===== config.mk =====
export PLATFORM = ihp-sg13g2
export DESIGN_NAME = inst_encoder_loader
export DESIGN_NICKNAME = d
export VERILOG_FILES = /design/src/rtl/inst_encoder_loader.sv
export SDC_FILE = /design/constraint.sdc
export NUM_CORES = 1
export LEC_CHECK = 0
export CORE_MARGIN = 25
export CORE_UTILIZATION = 45
export DETAILED_ROUTE_END_ITERATION = 16
export DONT_BUFFER_PORTS = 1
export GPL_ROUTABILITY_DRIVEN = 0
export SYNTH_ARGS = -nofsm -noshare
export SYNTH_HDL_FRONTEND = slang
export SYNTH_SLANG_ARGS = --single-unit
export TNS_END_PERCENT = 10

===== constraint.sdc =====
create_clock -name clk -period 1.5 [get_ports clk]
set_input_delay 0.3 -clock clk [delete_from_list [all_inputs] [get_ports clk]]
set_output_delay 0.3 -clock clk [all_outputs]
set_load 0.1 [all_outputs]

===== src/rtl/inst_encoder_loader.sv =====
// RV32I descriptor encoder and instruction-memory loader.
// Ports: start/base_addr/word_cnt open a load; in_* is the descriptor
// stream (valid/ready); mem_*_I is the registered memory write port;
// format_out is the one-hot format of the written word; busy/done/err
// report load status.
module inst_encoder_loader #(
  parameter int CNT_W = 16
) (
  input  logic             clk,
  input  logic             rst,
  input  logic             start,
  input  logic [29:0]      base_addr,
  input  logic [CNT_W-1:0] word_cnt,
  input  logic             in_valid,
  output logic             in_ready,
  input  logic [22:0]      in_type,
  input  logic [4:0]       in_rd,
  input  logic [4:0]       in_rs1,
  input  logic [4:0]       in_rs2,
  input  logic [31:0]      in_imm,
  output logic             mem_wen_I,
  output logic [29:0]      mem_addr_I,
  output logic [31:0]      mem_wdata_I,
  output logic [4:0]       format_out,
  output logic             busy,
  output logic             done,
  output logic             err
);

  typedef enum logic [1:0] {
    S_IDLE,
    S_LOAD,
    S_DONE
  } state_t;

  localparam logic [4:0] FMT_R = 5'b10000;
  localparam logic [4:0] FMT_I = 5'b01000;
  localparam logic [4:0] FMT_S = 5'b00100;
  localparam logic [4:0] FMT_B = 5'b00010;
  localparam logic [4:0] FMT_J = 5'b00001;
  localparam logic [31:0] NOP = 32'h0000_0013;

  state_t           state_q, state_d;
  logic [CNT_W-1:0] rem_q, rem_d;
  logic [29:0]      addr_q, addr_d;
  logic             wen_q, wen_d;
  logic [29:0]      waddr_q, waddr_d;
  logic [31:0]      wdata_q, wdata_d;
  logic [4:0]       fmt_q, fmt_d;
  logic             err_q, err_d;

  logic        hs;
  logic        legal;
  logic [22:0] oh;
  logic [6:0]  op;
  logic [2:0]  f3;
  logic [6:0]  f7;
  logic        shift;
  logic [4:0]  fmt;
  logic [31:0] word;

  // Exactly one bit set; illegal types are masked so the decoder
  // below only ever sees a true one-hot or zero.
  assign legal = (in_type != 23'd0) &&
                 ((in_type & (in_type - 23'd1)) == 23'd0);
  assign oh = legal ? in_type : 23'd0;

  always_comb begin
    op    = 7'h13;
    f3    = 3'd0;
    f7    = 7'h00;
    shift = 1'b0;
    fmt   = FMT_I;
    unique case (1'b1)
      oh[22]: begin op = 7'h6f; fmt = FMT_J; end
      oh[21]: begin op = 7'h67; end
      oh[20]: begin op = 7'h63; fmt = FMT_B; end
      oh[19]: begin op = 7'h63; f3 = 3'd1; fmt = FMT_B; end
      oh[18]: begin op = 7'h03; f3 = 3'd2; end
      oh[17]: begin op = 7'h23; f3 = 3'd2; fmt = FMT_S; end
      oh[16]: begin f3 = 3'd0; end
      oh[15]: begin f3 = 3'd2; end
      oh[14]: begin f3 = 3'd4; end
      oh[13]: begin f3 = 3'd6; end
      oh[12]: begin f3 = 3'd7; end
      oh[11]: begin f3 = 3'd1; shift = 1'b1; end
      oh[10]: begin f3 = 3'd5; shift = 1'b1; end
      oh[9]: begin
        f3 = 3'd5; f7 = 7'h20; shift = 1'b1;
      end
      oh[8]: begin op = 7'h33; fmt = FMT_R; end
      oh[7]: begin op = 7'h33; f7 = 7'h20; fmt = FMT_R; end
      oh[6]: begin op = 7'h33; f3 = 3'd1; fmt = FMT_R; end
      oh[5]: begin op = 7'h33; f3 = 3'd2; fmt = FMT_R; end
      oh[4]: begin op = 7'h33; f3 = 3'd4; fmt = FMT_R; end
      oh[3]: begin op = 7'h33; f3 = 3'd5; fmt = FMT_R; end
      oh[2]: begin
        op = 7'h33; f3 = 3'd5; f7 = 7'h20; fmt = FMT_R;
      end
      oh[1]: begin op = 7'h33; f3 = 3'd6; fmt = FMT_R; end
      oh[0]: begin op = 7'h33; f3 = 3'd7; fmt = FMT_R; end
      default: begin end
    endcase
  end

  always_comb begin
    word = NOP;
    unique case (fmt)
      FMT_R: word = {f7, in_rs2, in_rs1, f3, in_rd, op};
      FMT_I: begin
        if (shift) begin
          word = {f7, in_imm[4:0], in_rs1, f3, in_rd, op};
        end else begin
          word = {in_imm[11:0], in_rs1, f3, in_rd, op};
        end
      end
      FMT_S: word = {in_imm[11:5], in_rs2, in_rs1, f3,
                     in_imm[4:0], op};
      FMT_B: word = {in_imm[12], in_imm[10:5], in_rs2, in_rs1,
                     f3, in_imm[4:1], in_imm[11], op};
      FMT_J: word = {in_imm[20], in_imm[10:1], in_imm[11],
                     in_imm[19:12], in_rd, op};
      default: word = NOP;
    endcase
    if (!legal) word = NOP;
  end

  assign in_ready = (state_q == S_LOAD);
  assign busy     = (state_q == S_LOAD);
  assign done     = (state_q == S_DONE);
  assign hs       = in_valid & in_ready;

  always_comb begin
    state_d = state_q;
    rem_d   = rem_q;
    addr_d  = addr_q;
    wen_d   = 1'b0;
    waddr_d = waddr_q;
    wdata_d = wdata_q;
    fmt_d   = fmt_q;
    err_d   = err_q;
    unique case (state_q)
      S_IDLE: begin
        if (start) begin
          addr_d  = base_addr;
          rem_d   = word_cnt;
          err_d   = 1'b0;
          state_d = (word_cnt == '0) ? S_DONE : S_LOAD;
        end
      end
      S_LOAD: begin
        if (hs) begin
          wen_d   = 1'b1;
          waddr_d = addr_q;
          wdata_d = word;
          fmt_d   = legal ? fmt : FMT_I;
          addr_d  = addr_q + 30'd1;
          rem_d   = rem_q - 1'b1;
          if (!legal) err_d = 1'b1;
          if (rem_q == CNT_W'(1)) state_d = S_DONE;
        end
      end
      S_DONE: state_d = S_IDLE;
      default: state_d = S_IDLE;
    endcase
  end

  always_ff @(posedge clk) begin
    if (rst) begin
      state_q <= S_IDLE;
      rem_q   <= '0;
      addr_q  <= '0;
      wen_q   <= 1'b0;
      waddr_q <= '0;
      wdata_q <= '0;
      fmt_q   <= '0;
      err_q   <= 1'b0;
    end else begin
      state_q <= state_d;
      rem_q   <= rem_d;
      addr_q  <= addr_d;
      wen_q   <= wen_d;
      waddr_q <= waddr_d;
      wdata_q <= wdata_d;
      fmt_q   <= fmt_d;
      err_q   <= err_d;
    end
  end

  assign mem_wen_I   = wen_q;
  assign mem_addr_I  = waddr_q;
  assign mem_wdata_I = wdata_q;
  assign format_out  = fmt_q;
  assign err         = err_q;

endmodule


==> key figures, run 1 <==
Final layout
  • Utilization after layout: 57.1%
  • Synth-to-Final Area Change: 24.3%
  • Commonest non-fill, non-tap cells in the layout: tiehi, dfrbpq_1, nand2_1
  • Fraction of layout cells with a size suffix above 1: 10.5%
  • Most common cell after layout, fill and taps aside: tiehi
  • Fin nets: 1165
  • Number of diodes: 0
  • Non-filler cells in the finished layout: 1056

Clocking
  • H-tree levels: 5
  • Reg clk slew, reported paths: 0.03 ns
  • CTS Root Cell: buf_8
  • Clock insertion delay at the later pin of the skew report: 0.37 ns
  • CTS tree: done
  • Largest buffer count on any clock path: 3
  • Num Clock Sinks: 115
  • Num CTS Buffers: 49

Floorplanning
  • Taps Inserted: 0
  • Initial Util: 45.9%
  • Die Footprint: 46200 um2
  • Die Wd: 215 um
  • # IOs: 192
  • Die Y: 215 um
  • Core Region: 26700 um2
  • Row cnt: 43

Detailed routing
  • Number of detailed-route iterations in the first pass: 5
  • Drt wl/cell: 28.7 um
  • Final antenna-violating net count: 0
  • Via density per instance: 6.07
  • DRC viols: 0
  • DRT iter0 DRCs: 554
  • Vias post-DR: 6413
  • Final Routed Wirelength: 30.4 mm

Critical path
  • CP max stage cell: dfrbpq_1
  • Setup slack, reg-to-reg: 0.09 ns
  • R2R Path Start: addr_q[10]
  • CP Max Fanout: 6
  • Setup Crit Path Kind: reg -> out
  • Startpoint Class: register
  • Slowest cell delay on critical path: 0.21 ns
  • FF-to-FF End: addr_q[25]
  • Crit path cell chain: nand2b_1, inv_1, buf_4, buf_2, buf_8
  • CP Data Required Time: 1.20 ns
  • Worst EP arrival: 1.18 ns
  • Setup crit end kind: primary output
  • R2R cell count: 7

Synth
  • Syn avg cell area: 14.9 um2
  • Distinct cells, synth: 34
  • Post-synth top flop: dfrbpq_1
  • Post-synthesis cell count: 820
  • Sequential element share of the synthesized area: 46.0%
  • Synth warn: 1
  • Synthesized flop and latch total: 115
  • Cell area after synthesis: 12300 um2

Power
  • PD cells: 638 nW/um2
  • Psw: 1.89 mW
  • Leakage: 795 nW
  • Share of power burned in registers: 46.2%
  • Cell Int Power: 7.83 mW
  • Peak supply drop: 7.78 mV
  • Switching Fraction: 19.5%
  • Logic pwr share: 8.3%
  • Clk pwr share: 45.5%

Global route
  • Gr ovfl total: 0
  • GRT Metal3 Usage: 14.0%
  • Metal2 Usage GRT: 22.2%
  • First-pass GRT wire length: 45.6 mm
  • Largest net degree at the start of global routing: 70
  • Grt peak-use layer: Metal2
  • Global Route Usage Sum: 8.89%
  • Vias in the first global route: 6528
  • Initial antenna violation count: 0
  • Metal4 Usage GRT: 0.183%

Timing
  • Max-fanout violation count: 1
  • RSZ-0062 raised after global routing: yes
  • Relative slew margins: 80.3%
  • Max-slew violation count: 0
  • Final setup violation count: 0
  • Slew @ Worst Pin: 0.495 ns
  • Hold Violations, Final: 0
  • Fin Hold WS: 0.00485 ns
  • Fin crit period: 1.48 ns
  • Highest clock rate: 677 MHz
  • Final Cycle Share: 98.5%
  • Clk_skew: 0.00758 ns

Worst hold path
  • Critical hold path startpoint: rst
  • Worst min-delay path class: in -> reg
  • Hold Path Depth: 1
  • Hold endpoint: addr_q[27]

Placed design
  • Detail Placement HPWL: 23.7 mm
  • # port buffers: 0
  • DP Cell Count: 990

Outcome
  • Violations in the final reports: max-fanout violations
  • Status: finished with violations

Flow run
  • Max-cap violations: 0
[routing by layer]
metal | share of wire, % | routed length, um
Metal2 | 52 | 15700
Metal3 | 45 | 13700
Metal4 | 3.3 | 994
Metal5 | 0.0066 | 2
[synthesized netlist by cell type, drive strengths merged, types with 5 or more instances]
master,instances,share of area [%]
mux2,20,3.0
a22oi,25,2.2
nand4,12,1.1
and2,16,1.2
nand2,106,6.3
nand3,70,5.2
nand2b,19,1.4
or3,5,0.52
or2,10,0.74
and3,7,0.73
buf,77,5.5
a221oi,8,0.95
a21oi,81,6.1
inv,18,0.80
o21ai,100,7.4
a21o,17,1.8
nor2,44,2.6
nor3,31,2.6
dfrbpq,115,46
nor4,25,2.6
[timing repair]
action / CTS / global route
setup endpoints to repair: 11 / 23
gates resized for setup: 5 / 5
setup buffers: 1 / 2
hold buffers: 0 / 1
pin swaps: 0 / 4
endpoints found under the hold margin: 0 / 1
[registers in the layout (all words and copies together), names as in the netlist]
register,flops
format_out,4
addr_q,30
rem_q,16
mem_addr_I,30
state_q,2
mem_wdata_I,31
mem_wen_I,1
err,1
[through the flow]
| step | cell area (um2) | power, mW | setup WS [ns] | TNS (ns) |
|---|---|---|---|---|
| final | 15200 | 9.72 | 0.0222 | 0 |
| after global routing | 15200 | 10.1 | -0.0832 | -0.141 |
| after CTS | 15200 | 9.76 | 0.00159 | 0 |
| after detailed placement | 13600 | 5.30 | -0.0521 | -0.440 |
| after global placement | 13600 | 5.29 | -0.00723 | -0.0311 |
| after floorplan | 13100 | 5.09 | 0.0123 | 0 |
[worst max-delay path: cells and delay by family (launching register included)]
kind	cells	cell delay, ns
buf+inv	4	0.48
flops	1	0.21
simple gates	1	0.11
[kinds of logic (layout without fill, tap and decap cells)]
logic type,count (synthesis),in the layout,share of synthesized area [%]
buf+inv,96,218,6.44
compound gates,231,231,18.4
simple gates,356,356,26.0
flops,115,115,46.0
other cells,1,115,0.0592
mux,20,20,2.96
xor+xnor,1,1,0.118
[how the worst max path moves through the flow]
stage / startpoint / to / slack, ns / cells past startpoint
final: state_q[1] / busy / 0.02 / 5
after global routing: state_q[1] / busy / -0.08 / 5
after CTS: state_q[1] / busy / 0.002 / 5
after detailed placement: state_q[0] / mem_addr_I[3] / -0.05 / 8
after global placement: in_type[6] / mem_wdata_I[21] / -0.007 / 8
after floorplan: state_q[0] / in_ready / 0.01 / 7
[final cells by class]
| class | count | area (um2) |
|---|---|---|
| tie | 115 | 835 |
| inverter | 18 | 98.0 |
| clock inverter | 13 | 70.8 |
| multi-input combinational | 608 | 5840 |
| fill | 1500 | 11400 |
| sequential | 115 | 5640 |
| timing repair buffer | 138 | 1250 |
| clock buffer | 49 | 1500 |
[power by group through the flow]
stage | clock network [mW] | logic, mW | registers [mW]
floorplan | 0 | 0.579 | 4.51
global placement | 0 | 0.773 | 4.51
detailed placement | 0 | 0.782 | 4.52
CTS | 4.47 | 0.793 | 4.49
global route | 4.66 | 0.896 | 4.50
finish | 4.43 | 0.805 | 4.49
Power figures use the tool's default switching activity.
==> run 2, diff against run 1 <==
==> constraint.sdc (replaced) <==
create_clock -name clk -period 1.5 [get_ports clk]
set_input_delay 0.3 -clock clk [delete_from_list [all_inputs] [get_ports clk]]
set_output_delay 0.3 -clock clk [all_outputs]
set_load 0.02 [all_outputs]
==> run 2 against run 1 <==
The flow still finishes with violations (max-fanout violations). Utilization fell by 0.97 points. Final cell count decreased by 1.4%. Power fell by 1.2%. Cell area is 1.7% lower. Sequential cell count did not move. Combinational power down 8.9%. Global-route usage shrank 0.11 points. Clock skew shrank 0.0014 ns. Die area stayed put. Register-to-register slack worse by 0.02 ns. Count of clock-buffer cells in the layout is the same. Critical path type is now reg -> reg. Largest cell class unchanged.
==> key figures, run 2 (synthesis results as in run 1) <==
Flow run
  • Max-cap violations: 0 (unchanged)

Floorplanning
  • Core Region: 26700 um2 (unchanged)
  • # IOs: 192 (unchanged)
  • Die Y: 215 um (unchanged)
  • Initial Util: 45.9% (unchanged)
  • Die Wd: 215 um (unchanged)
  • Taps Inserted: 0 (unchanged)
  • Die Footprint: 46200 um2 (unchanged)
  • Row cnt: 43 (unchanged)

Global route
  • Gr ovfl total: 0 (unchanged)
  • First-pass GRT wire length: 45.6 mm (about the same)
  • Largest net degree at the start of global routing: 70 (unchanged)
  • Initial antenna violation count: 0 (unchanged)
  • Vias in the first global route: 6482 (-0.70%)
  • Global Route Usage Sum: 8.78% (-0.11 points)

Critical path
  • CP Data Required Time: 1.72 ns (+0.52 ns)
  • Crit path buffers/inverters: 2 (-2)
  • Worst EP arrival: 1.66 ns (+0.48 ns)
  • CP Max Fanout: 6 (unchanged)
  • CP max stage cell: nor4_1
  • Crit path cell chain: nand4_1, buf_1, buf_1, nor4_1, and2_1, nand3_1, a221oi_1
  • Slowest cell delay on critical path: 0.25 ns (+0.04 ns)
  • Setup crit end kind: register
  • Startpoint Class: register
  • Delay-heaviest family, CP: simple AND/OR/NAND/NOR gates
  • Setup Crit Path Kind: reg -> reg
  • Most frequent cell on the critical path: buf_1

Final layout
  • Fraction of layout cells with a size suffix above 1: 7.88% (-2.6 points)
  • Fin nets: 1150 (-1.3%)
  • Commonest non-fill, non-tap cells in the layout: dfrbpq_1, tiehi, nand2_1
  • Synth-to-Final Area Change: 22.2%
  • Number of diodes: 0 (unchanged)
  • Largest register FFs: 31 (unchanged)

Placed design
  • Placement Setup Slack: -0.0276 ns (+0.0245 ns)
  • # port buffers: 0 (unchanged)
  • Detail Placement HPWL: 23.7 mm (-0.16%)

Clocking
  • Reg clk slew, reported paths: 0.02 ns (about the same)
  • Num Clock Sinks: 115 (unchanged)
  • Clock insertion delay at the later pin of the skew report: 0.37 ns (about the same)
  • Num CTS Buffers: 49 (unchanged)
  • CTS Root Cell: buf_8
  • CTS tree: done
  • Largest buffer count on any clock path: 3 (unchanged)
  • H-tree levels: 5 (unchanged)

Detailed routing
  • Vias post-DR: 6248 (-2.6%)
  • DRC viols: 0 (unchanged)
  • Via density per instance: 6.00 (-1.2%)
  • Final Routed Wirelength: 30.0 mm (-1.2%)
  • Number of detailed-route iterations in the first pass: 4 (-1)
  • Drt wl/cell: 28.8 um (+0.23%)
  • DRT iter0 DRCs: 301 (-46%)
  • Final antenna-violating net count: 0 (unchanged)

Timing
  • Final Cycle Share: 95.6% (-2.9 points)
  • RSZ-0062 raised after global routing: yes
  • Slew @ Worst Pin: 0.351 ns (-0.143 ns)
  • Hold Violations, Final: 0 (unchanged)
  • Max-slew violation count: 0 (unchanged)
  • Max-fanout violation count: 1 (unchanged)
  • Final worst setup slack: 0.0653 ns (+0.0431 ns)
  • Final setup violation count: 0 (unchanged)
  • Relative slew margins: 86.0% (+5.7 points)
  • Highest clock rate: 697 MHz (+3.0%)
  • Fin crit period: 1.43 ns (-0.0431 ns)
  • Setup tns final: 0 ns (unchanged)
  • Clk_skew: 0.00617 ns (-0.00142 ns)

Power
  • Leakage: 801 nW (+0.80%)
  • Switching Fraction: 18.8% (-0.69 points)
  • Psw: 1.80 mW (-4.7%)
  • Share of power burned in registers: 46.2% (about the same)
  • Peak supply drop: 3.82 mV (-51%)
  • PD cells: 641 nW/um2 (+0.53%)
  • Logic pwr share: 7.6% (-0.7 points)
  • Cell Int Power: 7.80 mW (-0.32%)
  • Clk pwr share: 46.2% (+0.7 points)

Outcome
  • Status: finished with violations
  • Violations in the final reports: max-fanout violations

Worst hold path
  • Worst min-delay path class: in -> reg
## run 2: cell types whose count changed in the layout (fill, tap and decap cells not counted)
cell and change:
buf_4 -4, nand2_1 -1, nand2_2 +1, nor2_2 -2
dfrbpq_2 -1, dfrbpq_1 +1, buf_2 -18, nor2_1 +2
buf_1 +12, buf_8 -5
## run 2: layer usage
| metal | routed length [um] | global-route usage (%) |
|---|---|---|
| Metal4 | 619 | 0.202 |
| Metal2 | 15800 | 21.3 |
| Metal3 | 13600 | 14.4 |
| Metal5 | 2 | 0 |
## run 2: per-stage QoR
| stage | total power [mW] | instance area (um2) | hold WS (ns) | instances | util, % |
|---|---|---|---|---|---|
| after floorplan | 5.00 | 13100 | 0.273 | 934 | - |
| after global placement | 5.18 | 13400 | 0.300 | 977 | 50.0 |
| after detailed placement | 5.19 | 13400 | 0.308 | 977 | 50.0 |
| after CTS | 9.65 | 14900 | 0.00638 | 1040 | 56.0 |
| after global routing | 9.94 | 15000 | 0.00746 | 1041 | 56.1 |
| final | 9.61 | 15000 | 0.00442 | 1041 | 56.1 |
## run 2: layout make-up
cell class,instances,area (um2)
Tie cell,115,835
Fill cell,1526,11700
Timing Repair Buffer,123,998
Sequential cell,115,5630
Clock inverter,13,70.8
Inverter,18,98.0
Multi-Input combinational cell,608,5840
Clock buffer,49,1500
## run 2: timing repair
action / CTS / global route
setup endpoints to repair: 0 / 11
setup buffers: 0 / 1
hold buffers: 1 / 0
resized for setup: 0 / 6
hold endpoints to repair: 1 / 0
## run 2: worst paths after layout
kind,startpoint,to,slack (ns),cells past startpoint
setup / recovery,addr_q[3],addr_q[13],0.07,7
hold reg to reg,addr_q[24],mem_addr_I[24],0.31,2
hold / removal,rst,rem_q[8],0.004,1
setup reg to reg,addr_q[3],addr_q[13],0.07,7
## run 2: power groups by stage
stage          clock, mW  sequential [mW]  combinational, mW
6_report            4.43             4.44              0.733
5_1_grt             4.66             4.45              0.827
4_1_cts             4.48             4.44              0.722
3_5_place_dp           0             4.47              0.716
3_3_place_gp           0             4.47              0.709
2_1_floorplan          0             4.44              0.555
==> run 3, diff against run 2 <==
Settings changed: CORE_UTILIZATION 45 to 30.
==> run 3 against run 2 <==
The run still ends with max-fanout violations unresolved. Utilization fell by 19 points. First-iteration DRC count increased by 2.0%. Die area rose by 37%. Clock skew grew 0.012 ns. Routed wire length is 7.0% higher. Hold slack barely moved. Sequential cell count stayed put. Worst setup slack gained 0.033 ns. Cell area is 0.27% lower. Maximum frequency grew 2.4%. Global-route usage is 2.2 points lower. Critical endpoint is now addr_q[26]. Highest routed layer unchanged.
==> key figures, run 3 (synthesis results as in run 1) <==
Power
  • Cell Int Power: 7.80 mW (about the same)
  • Logic pwr share: 7.4% (-0.2 points)
  • Share of power burned in registers: 46.2% (about the same)
  • Peak supply drop: 12.4 mV (+230%)
  • Switching Fraction: 19.1% (+0.30 points)
  • PD cells: 645 nW/um2 (+0.60%)
  • Leakage: 1660 nW (+110%)
  • Psw: 1.84 mW (+1.9%)
  • Clk pwr share: 46.3% (about the same)

Timing
  • Max-slew violation count: 0 (unchanged)
  • Relative slew margins: 85.0% (-0.97 points)
  • Final setup violation count: 0 (unchanged)
  • Slew @ Worst Pin: 0.376 ns (+0.0243 ns)
  • Final Cycle Share: 93.4% (-2.2 points)
  • Highest clock rate: 713 MHz (+2.4%)
  • Setup tns final: 0 ns (unchanged)
  • Max-fanout violation count: 1 (unchanged)
  • Fin crit period: 1.40 ns (-0.0330 ns)
  • RSZ-0062 raised after global routing: yes
  • Clk_skew: 0.0183 ns (+0.0122 ns)
  • Final worst setup slack: 0.0983 ns (+0.0330 ns)
  • Hold Violations, Final: 0 (unchanged)

Clocking
  • Num Clock Sinks: 115 (unchanged)
  • Clock insertion delay at the later pin of the skew report: 0.38 ns (about the same)
  • H-tree levels: 5 (unchanged)
  • CTS Root Cell: buf_8
  • Largest buffer count on any clock path: 3 (unchanged)
  • Hold Buf Count CTS: 0 (-1)
  • Num CTS Buffers: 49 (unchanged)
  • CTS tree: done
  • Reg clk slew, reported paths: 0.02 ns (about the same)

Final layout
  • Number of diodes: 0 (unchanged)
  • Commonest non-fill, non-tap cells in the layout: tiehi, dfrbpq_1, nand2_1
  • Fin nets: 1138 (-1.0%)
  • Most common cell after layout, fill and taps aside: tiehi
  • Synth-to-Final Area Change: 21.9%
  • Largest register FFs: 31 (unchanged)
  • Fraction of layout cells with a size suffix above 1: 10.1% (+2.2 points)

Floorplanning
  • Die Wd: 252 um (+17%)
  • Row cnt: 53 (+23%)
  • Die Y: 252 um (+17%)
  • # IOs: 192 (unchanged)
  • Taps Inserted: 0 (unchanged)
  • Initial Util: 30.3% (-16 points)
  • Core Region: 40400 um2 (+51%)
  • Die Footprint: 63600 um2 (+37%)

Critical path
  • FF-to-FF End: addr_q[26]
  • CP Data Required Time: 1.74 ns (+0.02 ns)
  • CP max stage cell: dfrbpq_1
  • Most frequent cell on the critical path: nand4_1
  • R2R Path Start: addr_q[3]
  • Setup crit end kind: register
  • Setup Crit Path Kind: reg -> reg
  • Setup slack, reg-to-reg: 0.1 ns (+0.03 ns)
  • Crit path cell chain: nand4_1, buf_4, nor4_2, buf_2, nand4_1, nor2_1, mux2_1, a21oi_1
  • CP Max Fanout: 8 (+2)
  • Startpoint Class: register
  • R2R cell count: 8 (+1)
  • Slowest cell delay on critical path: 0.22 ns (-0.03 ns)
  • Worst EP arrival: 1.64 ns (-0.02 ns)

Global route
  • Initial antenna violation count: 0 (unchanged)
  • First-pass GRT wire length: 48.1 mm (+5.4%)
  • Gr ovfl total: 0 (unchanged)
  • Global Route Usage Sum: 6.62% (-2.2 points)
  • Largest net degree at the start of global routing: 70 (unchanged)
  • Vias in the first global route: 6324 (-2.4%)

Worst hold path
  • Hold endpoint: mem_wdata_I[1]
  • Worst min-delay path class: in -> reg
  • Critical hold path startpoint: rst
  • Hold Path Depth: 1 (unchanged)

Detailed routing
  • Number of detailed-route iterations in the first pass: 4 (unchanged)
  • DRC viols: 0 (unchanged)
  • Via density per instance: 6.10 (+1.7%)
  • Vias post-DR: 6281 (+0.53%)
  • Final Routed Wirelength: 32.1 mm (+7.0%)
  • DRT iter0 DRCs: 307 (+2.0%)
  • Drt wl/cell: 31.2 um (+8.3%)
  • Final antenna-violating net count: 0 (unchanged)

Outcome
  • Status: finished with violations
  • Violations in the final reports: max-fanout violations

Flow run
  • Max-cap violations: 0 (unchanged)

Placed design
  • Detail Placement HPWL: 25.3 mm (+6.8%)
  • Placement Setup Slack: -0.0345 ns (-0.00693 ns)
  • # port buffers: 0 (unchanged)
run 3: changes by cell type in the layout (fill, tap and decap cells not counted), moves of 2 or more:
cell     delta
buf_1      -28
buf_2      +14
buf_4       +3
nand2_1     -2
nand2_2     +2
run 3: layer usage:
| metal | up-vias | track usage (%) | wire, um |
|---|---|---|---|
| Metal3 | 147 | 11.1 | 15000 |
| Metal5 | - | 0 | 17 |
| Metal4 | 3 | 0.0334 | 672 |
| Metal2 | 2836 | 15.8 | 16400 |
| Metal1 | 3295 | - | - |
run 3: worst max-delay path by stage:
| stage | from | to | slack [ns] | cells after the start |
|---|---|---|---|---|
| 6_report | addr_q[3] | addr_q[26] | 0.1 | 8 |
| 5_1_grt | addr_q[12] | addr_q[26] | -0.04 | 7 |
| 4_1_cts | state_q[0] | in_ready | -0.01 | 4 |
| 3_5_place_dp | in_type[6] | format_out[1] | -0.03 | 8 |
| 3_3_place_gp | in_type[6] | mem_wdata_I[18] | -0.001 | 8 |
| 2_1_floorplan | in_type[22] | mem_wdata_I[3] | 0.06 | 10 |
run 3: cell type report:
type	instances	area (um2)
multi-input combinational	608	5840
sequential	115	5640
fill	2581	25500
clock buffer	49	1500
timing repair buffer	111	949
inverter	18	99.8
clock inverter	13	70.8
tie	115	835
run 3: power by group through the flow:
stage	clock network [mW]	registers (mW)	logic, mW
after floorplan	0	4.44	0.555
after global placement	0	4.48	0.684
after detailed placement	0	4.49	0.695
after CTS	4.53	4.45	0.700
after global routing	4.70	4.47	0.806
final	4.47	4.45	0.718
run 3: worst max-delay path: cells and delay by family (launching register included):
kind	cells	cell delay, ns
AND/OR/NAND/NOR	4	0.53
buffers and inverters	2	0.26
flip-flops	1	0.22
multiplexers	1	0.18
AO/OA/AOI/OAI	1	0.08
run 3: what timing repair did:
action	CTS	global route
setup endpoints to repair	7	69
pin swaps	2	6
setup buffers	3	3
cloned	0	0
gates resized for setup	2	18
run 3: per-stage QoR:
step | total power [mW] | util (%) | cells | cell area (um2) | hold WS [ns]
3_3_place_gp | 5.17 | 32.8 | 961 | 13200 | 0.296
5_1_grt | 9.98 | 37.0 | 1029 | 14900 | 0.0133
4_1_cts | 9.68 | 36.8 | 1026 | 14800 | 0.0128
6_report | 9.64 | 37.0 | 1029 | 14900 | 0.00471
2_1_floorplan | 5.00 | - | 934 | 13100 | 0.273
3_5_place_dp | 5.18 | 32.8 | 961 | 13200 | 0.298
